File: src/rtl/csr_pkg.sv
// ----------------------------------------------------------------------------
// csr_pkg : shared Zicsr encodings, CSR addresses and FSM states
// Rev 1.0 : initial release
// ----------------------------------------------------------------------------
`default_nettype none

package csr_pkg;

  localparam logic [2:0] CSRRW  = 3'b001;
  localparam logic [2:0] CSRRS  = 3'b010;
  localparam logic [2:0] CSRRC  = 3'b011;
  localparam logic [2:0] CSRRWI = 3'b101;
  localparam logic [2:0] CSRRSI = 3'b110;
  localparam logic [2:0] CSRRCI = 3'b111;

  localparam logic [11:0] CSR_CYCLE    = 12'hC00;
  localparam logic [11:0] CSR_CYCLEH   = 12'hC80;
  localparam logic [11:0] CSR_INSTRET  = 12'hC02;
  localparam logic [11:0] CSR_INSTRETH = 12'hC82;

  localparam logic [1:0] RO_SPACE = 2'b11;

  typedef enum logic [1:0] {
    ST_IDLE  = 2'd0,
    ST_READ  = 2'd1,
    ST_WRITE = 2'd2,
    ST_RESP  = 2'd3
  } csr_state_e;

endpackage

`default_nettype wire

File: src/rtl/csr_access_unit_if.sv
// ----------------------------------------------------------------------------
// csr_access_unit_if : pipeline request/response bus of the CSR access unit
// Rev 1.0 : initial release
// ----------------------------------------------------------------------------
`default_nettype none

interface csr_access_unit_if #(
  parameter int XLEN   = 32,
  parameter int ADDR_W = 12
);

  logic              req_valid_i;
  logic              req_ready_o;
  logic [2:0]        funct3_i;
  logic [ADDR_W-1:0] csr_addr_i;
  logic [XLEN-1:0]   rs1_data_i;
  logic [4:0]        rs1_idx_i;
  logic [4:0]        rd_i;
  logic              resp_valid_o;
  logic              resp_ready_i;
  logic [XLEN-1:0]   resp_data_o;
  logic [4:0]        resp_rd_o;
  logic              resp_illegal_o;

  // Port suffixes are named from the unit's point of view.
  modport slave (
    input  req_valid_i, funct3_i, csr_addr_i, rs1_data_i, rs1_idx_i, rd_i,
    input  resp_ready_i,
    output req_ready_o, resp_valid_o, resp_data_o, resp_rd_o, resp_illegal_o
  );

  modport master (
    output req_valid_i, funct3_i, csr_addr_i, rs1_data_i, rs1_idx_i, rd_i,
    output resp_ready_i,
    input  req_ready_o, resp_valid_o, resp_data_o, resp_rd_o, resp_illegal_o
  );

endinterface

`default_nettype wire

File: src/rtl/csr_alu.sv
// ----------------------------------------------------------------------------
// csr_alu : new-value, write-enable and illegal-access computation
// Rev 1.0 : initial release
// ----------------------------------------------------------------------------
`default_nettype none

module csr_alu
  import csr_pkg::*;
#(
  parameter int XLEN   = 32,
  parameter int ADDR_W = 12
) (
  input  wire logic [2:0]        funct3_i,
  input  wire logic [XLEN-1:0]   old_i,
  input  wire logic [XLEN-1:0]   operand_i,
  input  wire logic [4:0]        rs1_idx_i,
  input  wire logic [ADDR_W-1:0] addr_i,
  output logic      [XLEN-1:0]   new_o,
  output logic                   we_o,
  output logic                   illegal_o
);

  logic bad_funct3;

  always_comb begin
    new_o      = old_i;
    we_o       = 1'b0;
    bad_funct3 = 1'b0;
    case (funct3_i)
      CSRRW, CSRRWI: begin
        new_o = operand_i;
        we_o  = 1'b1;
      end
      // Set/clear forms only write when a source register is named,
      // regardless of whether its value happens to be zero.
      CSRRS, CSRRSI: begin
        new_o = old_i | operand_i;
        we_o  = (rs1_idx_i != 5'd0);
      end
      CSRRC, CSRRCI: begin
        new_o = old_i & ~operand_i;
        we_o  = (rs1_idx_i != 5'd0);
      end
      default: bad_funct3 = 1'b1;
    endcase
    illegal_o = bad_funct3 | (we_o & (addr_i[ADDR_W-1 -: 2] == RO_SPACE));
  end

endmodule

`default_nettype wire

File: src/rtl/csr_access_unit.sv
// ----------------------------------------------------------------------------
// csr_access_unit : execute-stage Zicsr initiator (read, modify, write back)
// Rev 1.0 : initial release
// ----------------------------------------------------------------------------
`default_nettype none

module csr_access_unit
  import csr_pkg::*;
#(
  parameter int XLEN   = 32,
  parameter int ADDR_W = 12
) (
  input  wire logic              clk_i,
  input  wire logic              reset_i,
  csr_access_unit_if.slave       pipe,
  output logic      [ADDR_W-1:0] csrRaddr_o,
  input  wire logic [XLEN-1:0]   csrRData_i,
  output logic      [ADDR_W-1:0] csrWaddr_o,
  output logic      [XLEN-1:0]   csrWData_o,
  output logic                   csrWe_o
);

  csr_state_e        state_q;
  logic [2:0]        funct3_q;
  logic [ADDR_W-1:0] addr_q;
  logic [XLEN-1:0]   operand_q;
  logic [4:0]        rs1_idx_q;
  logic [4:0]        rd_q;
  logic [XLEN-1:0]   old_q;

  logic              req_ready_q;
  logic              resp_valid_q;
  logic [XLEN-1:0]   resp_data_q;
  logic [4:0]        resp_rd_q;
  logic              resp_illegal_q;
  logic [ADDR_W-1:0] csr_raddr_q;
  logic [ADDR_W-1:0] csr_waddr_q;
  logic [XLEN-1:0]   csr_wdata_q;
  logic              csr_we_q;

  logic [XLEN-1:0]   new_d;
  logic              we_d;
  logic              illegal_d;

  csr_alu #(
    .XLEN   (XLEN),
    .ADDR_W (ADDR_W)
  ) u_alu (
    .funct3_i  (funct3_q),
    .old_i     (csrRData_i),
    .operand_i (operand_q),
    .rs1_idx_i (rs1_idx_q),
    .addr_i    (addr_q),
    .new_o     (new_d),
    .we_o      (we_d),
    .illegal_o (illegal_d)
  );

  always_ff @(posedge clk_i or posedge reset_i) begin
    if (reset_i) begin
      state_q        <= ST_IDLE;
      funct3_q       <= '0;
      addr_q         <= '0;
      operand_q      <= '0;
      rs1_idx_q      <= '0;
      rd_q           <= '0;
      old_q          <= '0;
      req_ready_q    <= 1'b1;
      resp_valid_q   <= 1'b0;
      resp_data_q    <= '0;
      resp_rd_q      <= '0;
      resp_illegal_q <= 1'b0;
      csr_raddr_q    <= '0;
      csr_waddr_q    <= '0;
      csr_wdata_q    <= '0;
      csr_we_q       <= 1'b0;
    end else begin
      case (state_q)
        ST_IDLE: begin
          if (pipe.req_valid_i && req_ready_q) begin
            funct3_q    <= pipe.funct3_i;
            addr_q      <= pipe.csr_addr_i;
            // Immediate forms carry the uimm in the rs1 field.
            operand_q   <= pipe.funct3_i[2] ? {{(XLEN-5){1'b0}}, pipe.rs1_idx_i}
                                            : pipe.rs1_data_i;
            rs1_idx_q   <= pipe.rs1_idx_i;
            rd_q        <= pipe.rd_i;
            csr_raddr_q <= pipe.csr_addr_i;
            req_ready_q <= 1'b0;
            state_q     <= ST_READ;
          end
        end

        ST_READ: begin
          old_q       <= csrRData_i;
          csr_raddr_q <= '0;
          if (illegal_d || !we_d) begin
            resp_valid_q   <= 1'b1;
            resp_data_q    <= illegal_d ? '0 : csrRData_i;
            resp_rd_q      <= rd_q;
            resp_illegal_q <= illegal_d;
            state_q        <= ST_RESP;
          end else begin
            csr_we_q    <= 1'b1;
            csr_waddr_q <= addr_q;
            csr_wdata_q <= new_d;
            state_q     <= ST_WRITE;
          end
        end

        ST_WRITE: begin
          csr_we_q       <= 1'b0;
          csr_waddr_q    <= '0;
          csr_wdata_q    <= '0;
          resp_valid_q   <= 1'b1;
          resp_data_q    <= old_q;
          resp_rd_q      <= rd_q;
          resp_illegal_q <= 1'b0;
          state_q        <= ST_RESP;
        end

        ST_RESP: begin
          if (pipe.resp_ready_i) begin
            resp_valid_q   <= 1'b0;
            resp_data_q    <= '0;
            resp_rd_q      <= '0;
            resp_illegal_q <= 1'b0;
            req_ready_q    <= 1'b1;
            state_q        <= ST_IDLE;
          end
        end

        default: begin
          req_ready_q <= 1'b1;
          state_q     <= ST_IDLE;
        end
      endcase
    end
  end

  assign pipe.req_ready_o    = req_ready_q;
  assign pipe.resp_valid_o   = resp_valid_q;
  assign pipe.resp_data_o    = resp_data_q;
  assign pipe.resp_rd_o      = resp_rd_q;
  assign pipe.resp_illegal_o = resp_illegal_q;
  assign csrRaddr_o          = csr_raddr_q;
  assign csrWaddr_o          = csr_waddr_q;
  assign csrWData_o          = csr_wdata_q;
  assign csrWe_o             = csr_we_q;

endmodule

`default_nettype wire

File: src/flat_wrapper.sv
// flat-port wrapper written by rule: the top's interface ports become plain ports
module csr_access_unit_flat import csr_pkg::*;
#(
  parameter int XLEN   = 32,
  parameter int ADDR_W = 12
)
  (clk_i, reset_i, csrRaddr_o, csrRData_i, csrWaddr_o, csrWData_o, csrWe_o, pipe_req_valid_i, pipe_funct3_i, pipe_csr_addr_i, pipe_rs1_data_i, pipe_rs1_idx_i, pipe_rd_i, pipe_resp_ready_i, pipe_req_ready_o, pipe_resp_valid_o, pipe_resp_data_o, pipe_resp_rd_o, pipe_resp_illegal_o);
  csr_access_unit_if #(.XLEN(XLEN), .ADDR_W(ADDR_W)) pipe_i ();
  input  wire logic clk_i;
  input  wire logic reset_i;
  output logic      [ADDR_W-1:0] csrRaddr_o;
  input  wire logic [XLEN-1:0] csrRData_i;
  output logic      [ADDR_W-1:0] csrWaddr_o;
  output logic      [XLEN-1:0] csrWData_o;
  output logic csrWe_o;
  input wire logic [$bits(pipe_i.req_valid_i)-1:0] pipe_req_valid_i;
  input wire logic [$bits(pipe_i.funct3_i)-1:0] pipe_funct3_i;
  input wire logic [$bits(pipe_i.csr_addr_i)-1:0] pipe_csr_addr_i;
  input wire logic [$bits(pipe_i.rs1_data_i)-1:0] pipe_rs1_data_i;
  input wire logic [$bits(pipe_i.rs1_idx_i)-1:0] pipe_rs1_idx_i;
  input wire logic [$bits(pipe_i.rd_i)-1:0] pipe_rd_i;
  input wire logic [$bits(pipe_i.resp_ready_i)-1:0] pipe_resp_ready_i;
  output wire logic [$bits(pipe_i.req_ready_o)-1:0] pipe_req_ready_o;
  output wire logic [$bits(pipe_i.resp_valid_o)-1:0] pipe_resp_valid_o;
  output wire logic [$bits(pipe_i.resp_data_o)-1:0] pipe_resp_data_o;
  output wire logic [$bits(pipe_i.resp_rd_o)-1:0] pipe_resp_rd_o;
  output wire logic [$bits(pipe_i.resp_illegal_o)-1:0] pipe_resp_illegal_o;
  assign pipe_i.req_valid_i = pipe_req_valid_i;
  assign pipe_i.funct3_i = pipe_funct3_i;
  assign pipe_i.csr_addr_i = pipe_csr_addr_i;
  assign pipe_i.rs1_data_i = pipe_rs1_data_i;
  assign pipe_i.rs1_idx_i = pipe_rs1_idx_i;
  assign pipe_i.rd_i = pipe_rd_i;
  assign pipe_i.resp_ready_i = pipe_resp_ready_i;
  assign pipe_req_ready_o = pipe_i.req_ready_o;
  assign pipe_resp_valid_o = pipe_i.resp_valid_o;
  assign pipe_resp_data_o = pipe_i.resp_data_o;
  assign pipe_resp_rd_o = pipe_i.resp_rd_o;
  assign pipe_resp_illegal_o = pipe_i.resp_illegal_o;
  csr_access_unit #(.XLEN(XLEN), .ADDR_W(ADDR_W)) u_core (.clk_i(clk_i), .reset_i(reset_i), .pipe(pipe_i), .csrRaddr_o(csrRaddr_o), .csrRData_i(csrRData_i), .csrWaddr_o(csrWaddr_o), .csrWData_o(csrWData_o), .csrWe_o(csrWe_o));
endmodule
File: config.mk
export PLATFORM = asap7
export DESIGN_NAME = csr_access_unit_flat
export DESIGN_NICKNAME = d
export VERILOG_FILES = /design/src/rtl/csr_pkg.sv /design/src/rtl/csr_access_unit_if.sv /design/src/rtl/csr_alu.sv /design/src/rtl/csr_access_unit.sv /design/src/flat_wrapper.sv
export SDC_FILE = /design/constraint.sdc
export NUM_CORES = 1
export LEC_CHECK = 0
export BUFFER_PORTS_ARGS = -buffer_cell BUFx3_ASAP7_75t_R
export CAP_MARGIN = 10
export CORE_MARGIN = 1
export CORE_UTILIZATION = 35
export CORNER = BC
export DETAILED_ROUTE_END_ITERATION = 7
export GPL_ROUTABILITY_DRIVEN = 0
export PLACE_DENSITY = 0.65
export SLEW_MARGIN = 15
export SYNTH_ARGS = -nofsm -noshare
export SYNTH_HDL_FRONTEND = slang
export SYNTH_SLANG_ARGS = --single-unit
export TNS_END_PERCENT = 20
File: constraint.sdc
# times in ps, capacitances in fF
create_clock -name clk_i -period 610 [get_ports clk_i]
set_clock_uncertainty 20 [all_clocks]
set_input_delay 122 -clock clk_i [delete_from_list [all_inputs] [get_ports clk_i]]
set_output_delay 122 -clock clk_i [all_outputs]
set_load 3 [all_outputs]
==> results.py, run 1 <==
metrics = {
    "critical_path": {
        "worstPathCellList": "INVx2 > AND2x2 > BUFx3 > AO32x1 > AO21x1 > OA21x2",
        "required_ps": 648,
        "path_max_fanout": 64,
        "crit_slowest_cell": "AND2x2",
        "endpoint_kind": "flip-flop",
        "path_class": "reg -> reg",
        "cp.arrival_ps": 447,
        "cpLargestDelayFamily": "buffers and inverters",
        "cp-start-kind": "flip-flop",
        "slowest_delay_ps": 94,
        "path_buf_inv": 2,
    },
    "clock_network": {
        "path_clk_slew_ps": 13,
        "cts_setup_buffers": 0,
        "h-tree-depth": 4,
        "clk_latency_ps": 65,
        "numCtsBuffers": 17,
        "clock-sinks": 187,
        "cts_resized": 0,
        "hold_buffers": 0,
        "cts-root-buf": "BUFx4",
        "clockBufferDepth": 2,
        "cts_tree": "built",
    },
    "global_routing": {
        "use_m2_pct": 19.9,
        "grt_pass1_wl_um": 5140,
        "grt_max_degree": 105,
        "grt_overflow": 0,
        "grt_busiest_layer": "M2",
        "grtUsagem4_pct": 3.35,
        "gr-usage-m3_pct": 16.0,
        "track_usage_pct": 8.45,
        "grt_pass1_vias": 9310,
    },
    "finish": {
        "nets": 1405,
        "utilization_pct": 43.0,
        "synthToLayoutAreaGrowth_pct": 20.6,
        "final_layout_size_suffix_gt1_share_pct": 32.6,
        "antenna_cells": 0,
    },
    "power_and_ir_drop": {
        "p_total_mw": 2.69,
        "leakage_nw": 83.4,
        "vdd_drop_max_mv": 3.42,
        "power_density_mw_per_mm2": 15900,
    },
    "timing": {
        "fin_tns_setup_ps": 0,
        "setup_viol": 0,
        "tightestPinTransition_ps": 270,
        "slew_viol_final": 0,
        "timing.fmax_ghz": 2.44,
        "hold_viol_final": 0,
        "period_minus_slack_ps": 409,
        "fin_crit_sh_pct": 67.1,
        "relSlewSlack_pct": 15.6,
        "rsz0062_at_grt": "no",
    },
    "drt": {
        "avgViaCountPerCell": 6.98,
        "drt-pass1-iter-count": 4,
        "drc": 0,
        "wire_per_inst_um": 2.30,
        "drtIter0Drc": 160,
        "vias": 10300,
        "totalWireLength_um": 3380,
        "drtAntennaViolNets": 0,
    },
    "placement": {
        "dp_hpwl_um": 2250,
        "numPortBuffers": 189,
    },
    "floorplan": {
        "dieArea_sq_um": 485,
        "start_util_pct": 35.7,
        "io-pin-count": 190,
        "design.core.area_sq_um": 394,
        "die_height_um": 22.0,
        "rows": 73,
        "die_width_um": 22.0,
    },
    "min_path": {
        "hold_path_class": "reg -> reg",
    },
    "synth": {
        "synth_top_cell_by_area": "DFFASRHQNx1",
        "synth-main-ff-cell": "DFFASRHQNx1",
        "yosysMostFrequentCell": "DFFASRHQNx1",
        "synth_cells": 983,
        "yosys_warnings": 1,
        "syn_area_sq_um": 140,
        "syn_area_per_cell_sq_um": 0.143,
        "ys_types": 31,
        "yosysSeqAreaShare_pct": 50.5,
        "ys_seq_elements": 187,
        "synthArstFlopShare_pct": 100,
        "synthTopCellsByArea": "DFFASRHQNx1 50%, OA21x2 6.5%, AO21x1 6.0%",
        "yosysTopAreaCellShare_pct": 50.5,
        "synth_common_cells": "187 x DFFASRHQNx1, 171 x INVx1, 97 x AO21x1",
    },
    "flow_run": {
        "cap_violations": 0,
    },
    "run_status": {
        "status": "complete, no violations",
    },
}
## path summary, 6_finish.rpt
kind,startpoint,to,slack [ps],depth (start not counted)
hold / removal,u_core.addr_q[2],u_core.csrWaddr_o[2],16,1
hold reg to reg,u_core.addr_q[2],u_core.csrWaddr_o[2],16,1
setup / recovery,u_core.state_q[1],u_core.pipe.resp_data_o[31],201,6
min in group asynchronous,reset_i,u_core.pipe.resp_data_o[26],53,2
setup reg to reg,u_core.state_q[1],u_core.pipe.resp_data_o[31],201,6
max in group asynchronous,reset_i,u_core.rs1_idx_q[1],409,3
## where the power goes
| part | internal, mW | switching [mW] |
|---|---|---|
| Sequential | 0.753 | 0.149 |
| Clock | 0.216 | 0.168 |
| Combinational | 0.723 | 0.675 |
| Total | 1.69 | 0.992 |
## cell usage in the layout, fill, tap and decap left out
| cell | netlist | layout |
|---|---|---|
| OA222x2 | 1 | 1 |
| AND3x1 | 27 | 27 |
| XOR2x2 | 31 | 31 |
| NOR2x1 | 33 | 33 |
| AO21x1 | 97 | 97 |
| AND4x1 | 1 | 1 |
| TIEHIx1 | 1 | 187 |
| OR2x2 | 4 | 4 |
| INVx1 | 171 | 170 |
| AO221x1 | 1 | 1 |
| INVx3 | 1 | 6 |
| OAI21x1 | 21 | 21 |
| BUFx10 | 0 | 16 |
| AND2x2 | 5 | 5 |
| NAND2x2 | 2 | 2 |
| INVx4 | 0 | 1 |
| AO32x1 | 34 | 34 |
| BUFx6f | 4 | 1 |
| DFFASRHQNx1 | 187 | 187 |
| BUFx8 | 0 | 4 |
| NAND3x1 | 1 | 1 |
| AO21x2 | 26 | 26 |
| AOI21x1 | 6 | 6 |
| BUFx4 | 0 | 1 |
| BUFx2 | 55 | 3 |
| BUFx12 | 0 | 2 |
| OA211x2 | 37 | 37 |
| AO22x1 | 12 | 12 |
| OA21x2 | 90 | 90 |
| NAND2x1 | 64 | 64 |
| NOR3x2 | 1 | 1 |
| OR3x1 | 52 | 52 |
| BUFx3 | 10 | 197 |
| AO222x2 | 1 | 1 |
| INVx2 | 2 | 2 |
## registers in the layout (all words and copies together), names as in the netlist
name and count:
u_core.csrWe_o 1, u_core.csrWData_o 32, u_core.csrRaddr_o 12, u_core.pipe.resp_rd_o 5
u_core.rs1_idx_q 5, u_core.pipe.resp_valid_o 1, u_core.pipe.req_ready_o 1, u_core.pipe.resp_data_o 32
u_core.funct3_q 2, u_core.addr_q 12, u_core.old_q 32, u_core.pipe.resp_illegal_o 1
u_core.operand_q 32, u_core.csrWaddr_o 12, u_core.state_q 2, u_core.rd_q 5
## stage by stage
step	area (sq um)	hold WS [ps]	setup WS (ps)	cells
finish	169	16.3	201	1470
global route	169	16.8	196	1470
CTS	169	15.8	220	1470
detailed placement	164	18.3	226	1439
global placement	164	18.1	231	1439
floorplan	149	16.9	223	1169
## cell families after synthesis
logic type / after synthesis / synth area share [%]
other: 1 / 0.0311
xor gates and xnor gates: 31 / 3.54
buffers and inverters: 248 / 9.77
DFF: 187 / 50.5
and+or+nand+nor: 190 / 12.1
AOI/OAI and AO/OA: 326 / 24.1
## final cells by class
cell class              instances  area [sq um]
fillers                      2022           224
clock buffers                  26          4.75
tie cells                     187          8.18
inverters                     174          7.71
multi-input cells             547          55.8
well taps                     146          4.26
repair buffers                198          17.4
clock inverters                 5         0.365
flip-flops and latches        187          70.9
## routing by layer
layer	share of wire, %	routed length (um)
M7	0	0
M3	47	1580
M4	12	398
M5	3.2	107
M6	0	0
M2	38	1300
Note: power is estimated with default switching activity, not from simulation.
==> inputs of run 2 (changes only) <==
--- a/config.mk
+++ b/config.mk
@@ -12,7 +12,7 @@
 export CORNER = BC
 export DETAILED_ROUTE_END_ITERATION = 7
 export GPL_ROUTABILITY_DRIVEN = 0
-export PLACE_DENSITY = 0.65
+export PLACE_DENSITY = 0.63
 export SLEW_MARGIN = 15
 export SYNTH_ARGS = -nofsm -noshare
 export SYNTH_HDL_FRONTEND = slang
==> constraint.sdc (replaced) <==
# times in ps, capacitances in fF
create_clock -name clk_i -period 420 [get_ports clk_i]
set_clock_uncertainty 20 [all_clocks]
set_input_delay 84 -clock clk_i [delete_from_list [all_inputs] [get_ports clk_i]]
set_output_delay 84 -clock clk_i [all_outputs]
set_load 3 [all_outputs]
==> run 2 against run 1 <==
Against the previous run: sequential share of layout area down 0.44 points; global-route usage is 0.30 points higher; non-clock buffer count rose by 9; sequential cell count did not move; design area increased by 1.1%; power increased by 46%; clock-buffer cell count shrank 4; via count is 1.3% higher; clock power is 51% higher; critical endpoint is now u_core.pipe.resp_data_o[19]; largest cell class unchanged.
==> results.py, run 2 (synthesis results as in run 1) <==
metrics = {
    "global_routing": {
        "grt_pass1_wl_um": 5300,
        "grt_overflow": 0,
        "track_usage_pct": 8.76,
        "grt_pass1_vias": 9361,
        "grt_max_degree": 80,
    },
    "timing": {
        "tightestPinTransition_ps": 186,
        "fin_ws_ps": 97.6,
        "timing.fmax_ghz": 3.10,
        "rsz0062_at_grt": "no",
        "fin_tns_setup_ps": 0,
        "relSlewSlack_pct": 41.7,
        "fin_crit_sh_pct": 76.8,
        "hold_viol_final": 0,
        "period_minus_slack_ps": 322,
        "setup_viol": 0,
        "slew_viol_final": 0,
    },
    "drt": {
        "avgViaCountPerCell": 7.03,
        "drc": 0,
        "drtIter0Drc": 282,
        "totalWireLength_um": 3490,
        "drtAntennaViolNets": 0,
        "vias": 10400,
        "wire_per_inst_um": 2.36,
        "drt-pass1-iter-count": 4,
    },
    "critical_path": {
        "cp-start-kind": "flip-flop",
        "path_class": "reg -> reg",
        "endpoint_kind": "flip-flop",
        "required_ps": 449,
        "cp.arrival_ps": 352,
        "path_max_fanout": 33,
    },
    "finish": {
        "final_layout_size_suffix_gt1_share_pct": 33.1,
        "register_area_sq_um": 70.9,
        "layout_commonest_cell": "BUFx3",
        "synthToLayoutAreaGrowth_pct": 21.8,
        "antenna_cells": 0,
        "mostFrequentLayoutCells": "200 x BUFx3, 187 x DFFASRHQNx1, 187 x TIEHIx1",
        "nFillCells": 2000,
        "utilization_pct": 43.5,
        "nets": 1414,
        "multiInputGateArea_sq_um": 55.8,
    },
    "flow_run": {
        "cap_violations": 0,
    },
    "placement": {
        "dp_hpwl_um": 2350,
        "post-place-ws_ps": 102,
        "numPortBuffers": 189,
    },
    "floorplan": {
        "die_height_um": 22.0,
        "start_util_pct": 35.7,
        "design.core.area_sq_um": 394,
        "rows": 73,
        "dieArea_sq_um": 485,
        "die_width_um": 22.0,
        "io-pin-count": 190,
    },
    "power_and_ir_drop": {
        "power_density_mw_per_mm2": 22900,
        "leakage_nw": 84.9,
        "vdd_drop_max_mv": 8.92,
        "p_total_mw": 3.92,
    },
    "clock_network": {
        "cts-root-buf": "BUFx4",
        "clockBufferDepth": 2,
        "path_clk_slew_ps": 15,
        "clock-sinks": 187,
        "hold_buffers": 0,
        "cts_resized": 0,
        "cts_setup_buffers": 0,
        "clk_latency_ps": 65,
        "h-tree-depth": 4,
        "cts_tree": "built",
        "numCtsBuffers": 17,
    },
    "min_path": {
        "hold_path_class": "in -> reg",
    },
    "run_status": {
        "status": "complete, no violations",
    },
}
## run 2: cell count changes in the layout (fill, tap and decap cells not counted), sizes merged
cell     delta
INV         +3
BUF         +5
CKINVDC     +2
## run 2: metrics by stage
step / instance area, sq um / hold slack [ps] / cells
final: 171 / 6.56 / 1480
after global placement: 165 / 18.2 / 1448
after global routing: 171 / 2.00 / 1480
after detailed placement: 165 / 18.4 / 1448
after CTS: 171 / 3.65 / 1480
after floorplan: 149 / 16.9 / 1169
## run 2: metal layers
metal  vias to the layer above  track usage [%]  routed length, um
M7                           -                0                  0
M1                        3733                -                  -
M3                         699             16.5               1610
M5                           0             1.93                 93
M6                           0                0                  0
M2                        5872             21.6               1420
M4                          97             3.07                363
## run 2: final timing paths
path / slack (ps) / startpoint / to / depth (start not counted)
setup / recovery: 98 / u_core.funct3_q[1] / u_core.pipe.resp_data_o[19] / 6
hold / removal: 7 / pipe_resp_ready_i / u_core.state_q[1] / 2
setup reg to reg: 98 / u_core.funct3_q[1] / u_core.pipe.resp_data_o[19] / 6
hold reg to reg: 17 / u_core.addr_q[5] / u_core.csrWaddr_o[5] / 1
max in group asynchronous: 250 / reset_i / u_core.operand_q[4] / 3
min in group asynchronous: 17 / reset_i / u_core.csrWData_o[27] / 2
## run 2: final cells by class
type | count | area share, %
sequential | 187 | 41.4
clock buffer | 22 | 2.58
tie | 187 | 4.78
timing repair buffer | 207 | 10.8
clock inverter | 10 | 0.784
inverter | 174 | 4.51
tap | 146 | 2.49
multi-input combinational | 547 | 32.6
## run 2: worst max-delay path, stage by stage, from the launching register on
cell and delay [ps]:
DFFASRHQNx1 43, BUFx3 28, NAND2x2 41, AND2x2 57, AND2x2 64, AO21x1 24
OA21x2 15
## run 2: power breakdown
part,switching (mW),internal [mW]
Clock,0.270,0.310
Sequential,0.209,1.09
Combinational,0.998,1.04
